$ cat src/rtl/irq_ctrl_pkg.sv
// Shared definitions for the vectored interrupt controller: FSM states and
// a lowest-set-bit helper used by the priority encoders.
package irq_ctrl_pkg;

   typedef enum logic [1:0] {
      IDLE = 2'd0,
      REQ  = 2'd1,
      ACK  = 2'd2
   } state_t;

   localparam int unsigned MAX_IRQ = 16;

   // Scans from the top down so the last hit is the lowest index.
   function automatic logic [3:0] lowestSetIdx(input logic [MAX_IRQ-1:0] vec);
      lowestSetIdx = '0;
      for (int unsigned i = MAX_IRQ; i > 0; i--) begin
         if (vec[i-1]) lowestSetIdx = 4'(i - 1);
      end
   endfunction

endpackage

$ cat src/rtl/irq_prio_enc.sv
// Fixed-priority encoder: index of the lowest set bit, with a valid flag.
module irq_prio_enc
   import irq_ctrl_pkg::*;
#(
   parameter int unsigned N = 4,
   localparam int unsigned IW = (N > 1) ? $clog2(N) : 1
) (
   input  logic [N-1:0]  vec,
   output logic          valid,
   output logic [IW-1:0] index
);

   logic [MAX_IRQ-1:0] padded;
   logic [3:0]         idx;

   always_comb begin
      padded        = '0;
      padded[N-1:0] = vec;
   end

   assign idx   = lowestSetIdx(padded);
   assign valid = |vec;
   assign index = idx[IW-1:0];

endmodule

$ cat src/rtl/irq_ctrl.sv
// Vectored, nestable interrupt controller with per-channel edge/level mode,
// software mask and fixed lowest-index-first priority.
module irq_ctrl
   import irq_ctrl_pkg::*;
#(
   parameter int unsigned               NUM_IRQ     = 4,
   parameter int unsigned               VECT_WIDTH  = 16,
   parameter logic [VECT_WIDTH-1:0]     VECT_BASE   = VECT_WIDTH'(16'h0008),
   parameter int unsigned               VECT_STRIDE = 4,
   parameter logic [NUM_IRQ-1:0]        EDGE_MASK   = '1,
   parameter logic [NUM_IRQ-1:0]        MASK_RESET  = '0,
   localparam int unsigned              IDW = (NUM_IRQ > 1) ? $clog2(NUM_IRQ) : 1
) (
   input  logic                  clk,
   input  logic                  reset,
   input  logic [NUM_IRQ-1:0]    irq_in,
   input  logic                  global_en,
   input  logic                  mask_wr_en,
   input  logic [NUM_IRQ-1:0]    mask_wr_data,
   output logic [NUM_IRQ-1:0]    mask_out,
   output logic [NUM_IRQ-1:0]    pending_out,
   output logic [NUM_IRQ-1:0]    active_out,
   output logic                  irq_req,
   output logic [VECT_WIDTH-1:0] irq_vector,
   output logic [IDW-1:0]        irq_id,
   input  logic                  irq_ack,
   output logic [NUM_IRQ-1:0]    irq_clr,
   input  logic                  irq_reti
);

   state_t                 state;
   logic [NUM_IRQ-1:0]     prevIn;
   logic [NUM_IRQ-1:0]     pending;
   logic [NUM_IRQ-1:0]     active;
   logic [NUM_IRQ-1:0]     mask;
   logic [NUM_IRQ-1:0]     irqEvent;
   logic [NUM_IRQ-1:0]     eligible;
   logic [NUM_IRQ-1:0]     idOneHot;
   logic [NUM_IRQ-1:0]     retiClr;
   logic [NUM_IRQ-1:0]     ackSet;
   logic                   candValid;
   logic [IDW-1:0]         candIdx;
   logic                   actValid;
   logic [IDW-1:0]         actIdx;
   logic                   allowed;
   logic [VECT_WIDTH-1:0]  candVector;

   irq_prio_enc #(.N(NUM_IRQ)) eligEnc (
      .vec   (eligible),
      .valid (candValid),
      .index (candIdx)
   );

   irq_prio_enc #(.N(NUM_IRQ)) actEnc (
      .vec   (active),
      .valid (actValid),
      .index (actIdx)
   );

   assign irqEvent   = (irq_in & ~prevIn & EDGE_MASK) | (irq_in & ~EDGE_MASK);
   assign eligible   = pending & mask;
   assign allowed    = candValid && (!actValid || (candIdx < actIdx));
   assign candVector = VECT_BASE + VECT_WIDTH'(candIdx) * VECT_WIDTH'(VECT_STRIDE);
   assign idOneHot   = NUM_IRQ'(1) << irq_id;
   assign retiClr    = (irq_reti && actValid) ? (NUM_IRQ'(1) << actIdx) : '0;
   assign ackSet     = (state == ACK) ? idOneHot : '0;

   // Retire the innermost handler before marking the newly granted one, so a
   // reti coinciding with ACK never clears the channel being granted.
   always_ff @(posedge clk or posedge reset) begin
      if (reset) begin
         prevIn  <= '0;
         pending <= '0;
         active  <= '0;
         mask    <= MASK_RESET;
      end else begin
         prevIn  <= irq_in;
         pending <= (pending & ~ackSet) | irqEvent;
         active  <= (active & ~retiClr) | ackSet;
         if (mask_wr_en) mask <= mask_wr_data;
      end
   end

   always_ff @(posedge clk or posedge reset) begin
      if (reset) begin
         state      <= IDLE;
         irq_req    <= 1'b0;
         irq_id     <= '0;
         irq_vector <= VECT_BASE;
         irq_clr    <= '0;
      end else begin
         irq_clr <= '0;
         case (state)
            IDLE: begin
               if (global_en && allowed) begin
                  state      <= REQ;
                  irq_req    <= 1'b1;
                  irq_id     <= candIdx;
                  irq_vector <= candVector;
               end
            end
            REQ: begin
               if (irq_ack) begin
                  state   <= ACK;
                  irq_req <= 1'b0;
                  irq_clr <= idOneHot;
               end else if (!global_en) begin
                  state   <= IDLE;
                  irq_req <= 1'b0;
               end
            end
            ACK: begin
               state <= IDLE;
            end
            default: begin
               state   <= IDLE;
               irq_req <= 1'b0;
            end
         endcase
      end
   end

   assign mask_out    = mask;
   assign pending_out = pending;
   assign active_out  = active;

endmodule
$ cat config.mk
export PLATFORM = ihp-sg13g2
export DESIGN_NAME = irq_ctrl
export DESIGN_NICKNAME = d
export VERILOG_FILES = /design/src/rtl/irq_ctrl_pkg.sv /design/src/rtl/irq_prio_enc.sv /design/src/rtl/irq_ctrl.sv
export SDC_FILE = /design/constraint.sdc
export NUM_CORES = 1
export LEC_CHECK = 0
export CORE_MARGIN = 20
export CORE_UTILIZATION = 54
export DETAILED_ROUTE_END_ITERATION = 8
export DONT_BUFFER_PORTS = 1
export GPL_TIMING_DRIVEN = 0
export PLACE_DENSITY = 0.82
export SLEW_MARGIN = 20
export SYNTH_ARGS = -nofsm -noshare
export SYNTH_HDL_FRONTEND = slang
export SYNTH_SLANG_ARGS = --single-unit
$ cat constraint.sdc
create_clock -name clk -period 0.9 [get_ports clk]
set_input_delay 0.18 -clock clk [delete_from_list [all_inputs] [get_ports clk]]
set_output_delay 0.18 -clock clk [all_outputs]
set_load 0.05 [all_outputs]
Yosys cells after proc, flatten, opt, wreduce, memory -nomap -nowiden

Cells that the tools add are included.

Flip-flop bits (word level): 41

Bitwise logic cells: 10
Reductions and logical operators: 11
Equal/unequal tests: 4
Mux-type cells: 20
Order comparisons: 1
$add $sub $neg: 1
Shift operators: 2

Operators with widths:

| kind                  | number |
|---|---|
| $mux W2               | 11 |
| $and A4 B4 Y4         | 4 |
| $mux W4               | 4 |
| $not A4 Y4            | 3 |
| $or A4 B4 Y4          | 2 |
| $reduce_or A4 Y1      | 2 |
| $shl A1 B2 Y4 const A | 2 |
| $add A4 B4 Y5 const A | 1 |
| $pmux W2 S2           | 1 |
| $reduce_and A2 Y1     | 2 |
| $logic_and A1 B1 Y1   | 3 |
| $mux W1               | 3 |
| $ne A3 B3 Y1 const B  | 1 |
| $pmux W1 S3           | 1 |
| $reduce_and A3 Y1     | 1 |
| $eq A2 B1 Y1 const B  | 1 |
| $eq A2 B2 Y1 const B  | 1 |
| $logic_not A2 Y1      | 1 |
| $lt A2 B2 Y1          | 1 |
| $ne A2 B2 Y1 const B  | 1 |
| $logic_not A1 Y1      | 1 |
| $logic_or A1 B1 Y1    | 1 |
| $not A1 Y1            | 1 |

Depth between registers and ports, before layout

Depth in word-level cells: 11
Gate-level depth with buffers: 5

Hierarchy

Synthesis repeated with hierarchy kept, for this count alone.

Cells, all modules: 119
Area, all modules: 2,124.5 um2

By module, submodules not included:

| module       | area each (um2) | instances | cells an instance | seq. area each (um2) |
|---|---|---|---|---|
| irq_ctrl     | 2,001.2         | 1         | 107               | 1,273.7 |
| irq_prio_enc | 61.7            | 2         | 6                 | 0.0 |

Worst setup path before layout

OpenSTA, ideal clock, no wires.

Path kind: reg-to-reg
From: register active[2] (netlist: active_out[2])
To: register irq_id[1]
Arrival: 1.044 ns
Required time: 0.773 ns
Slack: -0.271 ns
Cell stages (with the launch flop): 6
Library setup time: 0.127 ns
Path buffers: 0
Path through: dfrbpq_1 -> nand2b_2 -> a21oi_2 -> a221oi_1 -> or3_1 -> nand3_1

Cells in the longest elaborated chain, start to end: 8
Elaborated cells on any way between the ends: 10
Classes of those cells: order compare: 1; mux: 3; reduce/logical: 6

Ends and longest elaborated chain:

| element                         | line               | RTL |
|---|---|---|
| from (decl)                     | irq_ctrl.sv:34     | `logic [NUM_IRQ-1:0] active;` |
| from (signal assigned)          | irq_ctrl.sv:79     | `active <= (active & ~retiClr) \| ackSet;` |
| $mux W2 (3 in series)           | irq_ctrl_pkg.sv:17 | `if (vec[i-1]) lowestSetIdx = 4'(i - 1);` |
| $lt A2 B2 Y1                    | irq_ctrl.sv:62     | `assign allowed = candValid && (!actValid \|\| (candIdx < actIdx));` |
| $logic_or A1 B1 Y1 (*)          | irq_ctrl.sv:62     |  |
| $logic_and A1 B1 Y1 (*)         | irq_ctrl.sv:62     |  |
| $logic_and A1 B1 Y1 (*)         | irq_ctrl.sv:95     | `if (global_en && allowed) begin` |
| $reduce_and A2 Y1 (no line) (*) | -                  |  |
| to (signal assigned)            | irq_ctrl.sv:98     | `irq_id <= candIdx;` |
| to (decl)                       | irq_ctrl.sv:25     | `output logic [IDW-1:0] irq_id,` |

Every way passes the cells marked *; elsewhere a longest branch is shown, timed or not.
A chain may end at the register's enable or synchronous reset.

Final worst setup path

From: register mask[1] (netlist: mask_out[1])
To: register irq_id[0]

Cells in the longest elaborated chain, start to end: 8
Elaborated cells on any way between the ends: 9
Classes of those cells: order compare: 1; mux: 2; bitwise: 1; reduce/logical: 5

Ends and longest elaborated chain:

| element                     | line               | RTL |
|---|---|---|
| from (decl)                 | irq_ctrl.sv:35     | `logic [NUM_IRQ-1:0] mask;` |
| from (signal assigned)      | irq_ctrl.sv:80     | `if (mask_wr_en) mask <= mask_wr_data;` |
| $and A4 B4 Y4 (*)           | irq_ctrl.sv:61     | `assign eligible = pending & mask;` |
| $mux W2 (2 in series)       | irq_ctrl_pkg.sv:17 |  |
| $lt A2 B2 Y1                | irq_ctrl.sv:62     |  |
| $logic_or A1 B1 Y1          | irq_ctrl.sv:62     |  |
| $logic_and A1 B1 Y1         | irq_ctrl.sv:62     |  |
| $logic_and A1 B1 Y1         | irq_ctrl.sv:95     |  |
| $reduce_and A2 Y1 (no line) | -                  |  |

Marked as above.

==> summary.txt <==
Timing
  • FMAX: 0.9249 GHz
  • Final worst-path setup slack: -181.2 ps
  • Slew HR: 0.8989
  • Final Hold Viols: 0
  • Total setup violations reported at the end of the flow: 6
  • Hold WS: 54.94 ps
  • Worst-Margin Slew: 253.5 ps
  • Worst clock skew on the final layout: 12.83 ps
  • Aggregate negative setup slack: -837.5 ps
  • Pins over their fanout limit: 0
  • Final critical-path share of the clock period: 1.201
  • RSZ-0062 raised after global routing: yes
  • Pins over their slew limit: 0
  • Post-layout minimum cycle time: 1081 ps

Worst setup path
  • CP startpoint kind: register
  • Required time of the worst setup path: 990 ps
  • Worst EP arrival: 1180 ps
  • Crit-path max FO: 6
  • Setup CP Type: register to register
  • Critical path endpoint category: register

Final layout
  • Most common library cell in the layout ignoring fill and taps: sg13g2_buf_1
  • # diodes: 0
  • Commonest cells after routing, fill and taps aside: sg13g2_buf_1 (23), sg13g2_o21ai_1 (19), sg13g2_dfrbpq_2 (14), sg13g2_inv_1 (13), sg13g2_tielo (13)
  • Share of post-route cells with drive strength above 1: 0.1824
  • Final layout net count: 172
  • Signed area change from the synthesized netlist to the final layout: 16.77%
  • Fillers: 176

Power and ir drop
  • Leakage power summed over all cells: 78.40 nW
  • Highest ir drop seen on vdd: 12.97 mV
  • Cell Pwr Density: 1400 mW/mm2

Detailed routing
  • Number of DRC violations after detailed routing: 0
  • Routed wire length per instance: 26.97 um
  • Overall routed net length: 4.289 mm
  • Vias per inst: 5.711
  • Starting DRC count in detailed routing: 59
  • Detailed Routing Iterations Pass 1: 4
  • Vias after detailed routing: 908
  • Remaining number of nets flagged by the antenna check after routing: 0

Clock network
  • H-tree levels: 2
  • Clock insertion delay at the later pin of the skew report: 210 ps
  • Number of CTS-inserted buffers: 5
  • Worst-case clock buffer depth: 2
  • Clock transition at path regs: 80 ps
  • Clock sink count: 26
  • Root Driver: sg13g2_buf_2
  • Clock tree from TritonCTS: done

Floorplan
  • Starting Density: 0.6041
  • Ports: 49
  • Die outline height: 103.2 um
  • Die Span X: 103.2 um
  • Area of the placeable core: 0.003565 mm2
  • Die ar.: 0.01064 mm2
  • Std cell rows: 15
  • Num tapcells: 0

Yosys
  • Flip-flop and latch count after synthesis: 26
  • Library cells used by synthesis: 23
  • Post-synth top area share: 0.5914
  • Number of synthesis warnings: 1
  • Portion of the post-synthesis area used by sequential elements: 0.5914
  • Top cells by area, synth: sg13g2_dfrbpq_1 (59%), sg13g2_o21ai_1 (8.0%), sg13g2_buf_1 (5.1%)
  • Leading area contributor after synthesis: sg13g2_dfrbpq_1
  • Post-synthesis average cell area: 17.37 um2
  • Synthesized cell area: 0.002154 mm2
  • Number of cells produced by synthesis: 124

Job
  • Number of violations of the max-capacitance limit: 0

Global routing
  • Pin count of the biggest net entering global routing: 9
  • Total gr overflow: 0
  • Number of antenna violations at the first check in global routing: 0
  • Global-route wire length before repair: 6.530 mm
  • Total GRT Usage: 0.05937
  • Vias in the first global route: 927

Placed design
  • Estimated wirelength of the detail-placed design: 3.271 mm
  • Placer congestion estimate: 0.5243
  • Post-place setup slack: -311.7 ps
  • Port bufs: 0

Outcome
  • Run status: finished with violations
  • Violated checks: setup timing

Min path
  • Class of the tightest hold or removal check: input pin to register
## critical path, stage by stage (launching register included)
cell and delay [ps]:
sg13g2_dfrbpq_2 300, sg13g2_a22oi_1 150, sg13g2_nor2_1 90, sg13g2_a221oi_1 50, sg13g2_buf_2 120, sg13g2_buf_1 80
sg13g2_o21ai_1 80, sg13g2_nand3_1 100
## per-stage QoR
stage               power (mW)  cell area (um2)  utilization  std cells
global placement         2.980             2246       0.6300        136
CTS                      3.455             2475       0.6941        158
floorplan                2.843             2246            -        136
finish                   3.520             2515       0.7053        159
detailed placement       3.016             2275       0.6382        140
global route             3.667             2515       0.7053        159
## layout make-up
type | instances | area, um2 | area share
Clock buffer | 6 | 52.62 | 0.02092
Clock inverter | 2 | 10.89 | 0.004329
Inverter | 12 | 70.76 | 0.02814
Sequential cell | 26 | 1299 | 0.5166
Multi-Input combinational cell | 70 | 696.7 | 0.2771
Tie cell | 13 | 94.35 | 0.03752
Buffer | 15 | 141.5 | 0.05628
Timing Repair Buffer | 15 | 148.8 | 0.05916
## Yosys cell counts
cell type,instances
sg13g2_dfrbpq_1,26
sg13g2_o21ai_1,19
sg13g2_buf_1,15
sg13g2_nand2_1,12
sg13g2_inv_1,11
sg13g2_nor2_1,8
sg13g2_mux2_1,4
sg13g2_nand2b_1,4
sg13g2_nand3b_1,4
sg13g2_nand3_1,3
sg13g2_or3_1,3
sg13g2_a221oi_1,2
sg13g2_a22oi_1,2
sg13g2_nor3_1,2
sg13g2_a21o_1,1
sg13g2_a21oi_2,1
sg13g2_and2_1,1
sg13g2_inv_4,1
sg13g2_nand2_2,1
sg13g2_nand2b_2,1
sg13g2_or2_1,1
sg13g2_or2_2,1
sg13g2_tielo,1
## metal layers
| layer | GRT usage | wire [um] | share of wire |
|---|---|---|---|
| Metal3 | 0.08814 | 1879 | 0.44 |
| Metal4 | 0 | 122 | 0.028 |
| Metal5 | 0 | 0 | 0 |
| Metal2 | 0.1586 | 2287 | 0.53 |
## path summary, 6_finish.rpt
kind	startpoint	to	depth (start not counted)	slack (ps)
setup reg to reg	mask_out[1]	irq_id[0]	7	-180
hold / removal	irq_reti	active_out[0]	1	50
hold reg to reg	prevIn[3]	pending_out[3]	1	270
min in group asynchronous	reset	prevIn[2]	2	270
max in group asynchronous	reset	pending_out[2]	3	330
setup / recovery	mask_out[1]	irq_id[0]	7	-180
## cells by family after synthesis
| family | after synthesis | synth area share |
|---|---|---|
| buffers and inverters | 27 | 0.08341 |
| and+or+nand+nor | 41 | 0.1719 |
| muxes | 4 | 0.03370 |
| other | 1 | 0.003370 |
| AOI/OAI and AO/OA | 25 | 0.1162 |
| DFF | 26 | 0.5914 |
## registers in the layout, indices dropped and copies added, names as in the netlist
| signal | flops |
|---|---|
| irq_req | 1 |
| state | 2 |
| active_out | 4 |
| irq_clr | 4 |
| prevIn | 4 |
| irq_vector | 1 |
| irq_id | 2 |
| mask_out | 4 |
| pending_out | 4 |
## power breakdown
group	switching [mW]	internal, mW
sequential	0.467	1.87
clock	0.230	0.131
combinational	0.484	0.334
## timing repair
item,in CTS,in global routing
setup endpoints to repair,12,11
endpoints found under the hold margin,4,0
hold buffers,4,0
cloned,0,0
pin swaps,5,6
setup buffers,6,1
gates resized for setup,13,5
Note: power is estimated with default switching activity, not from simulation.
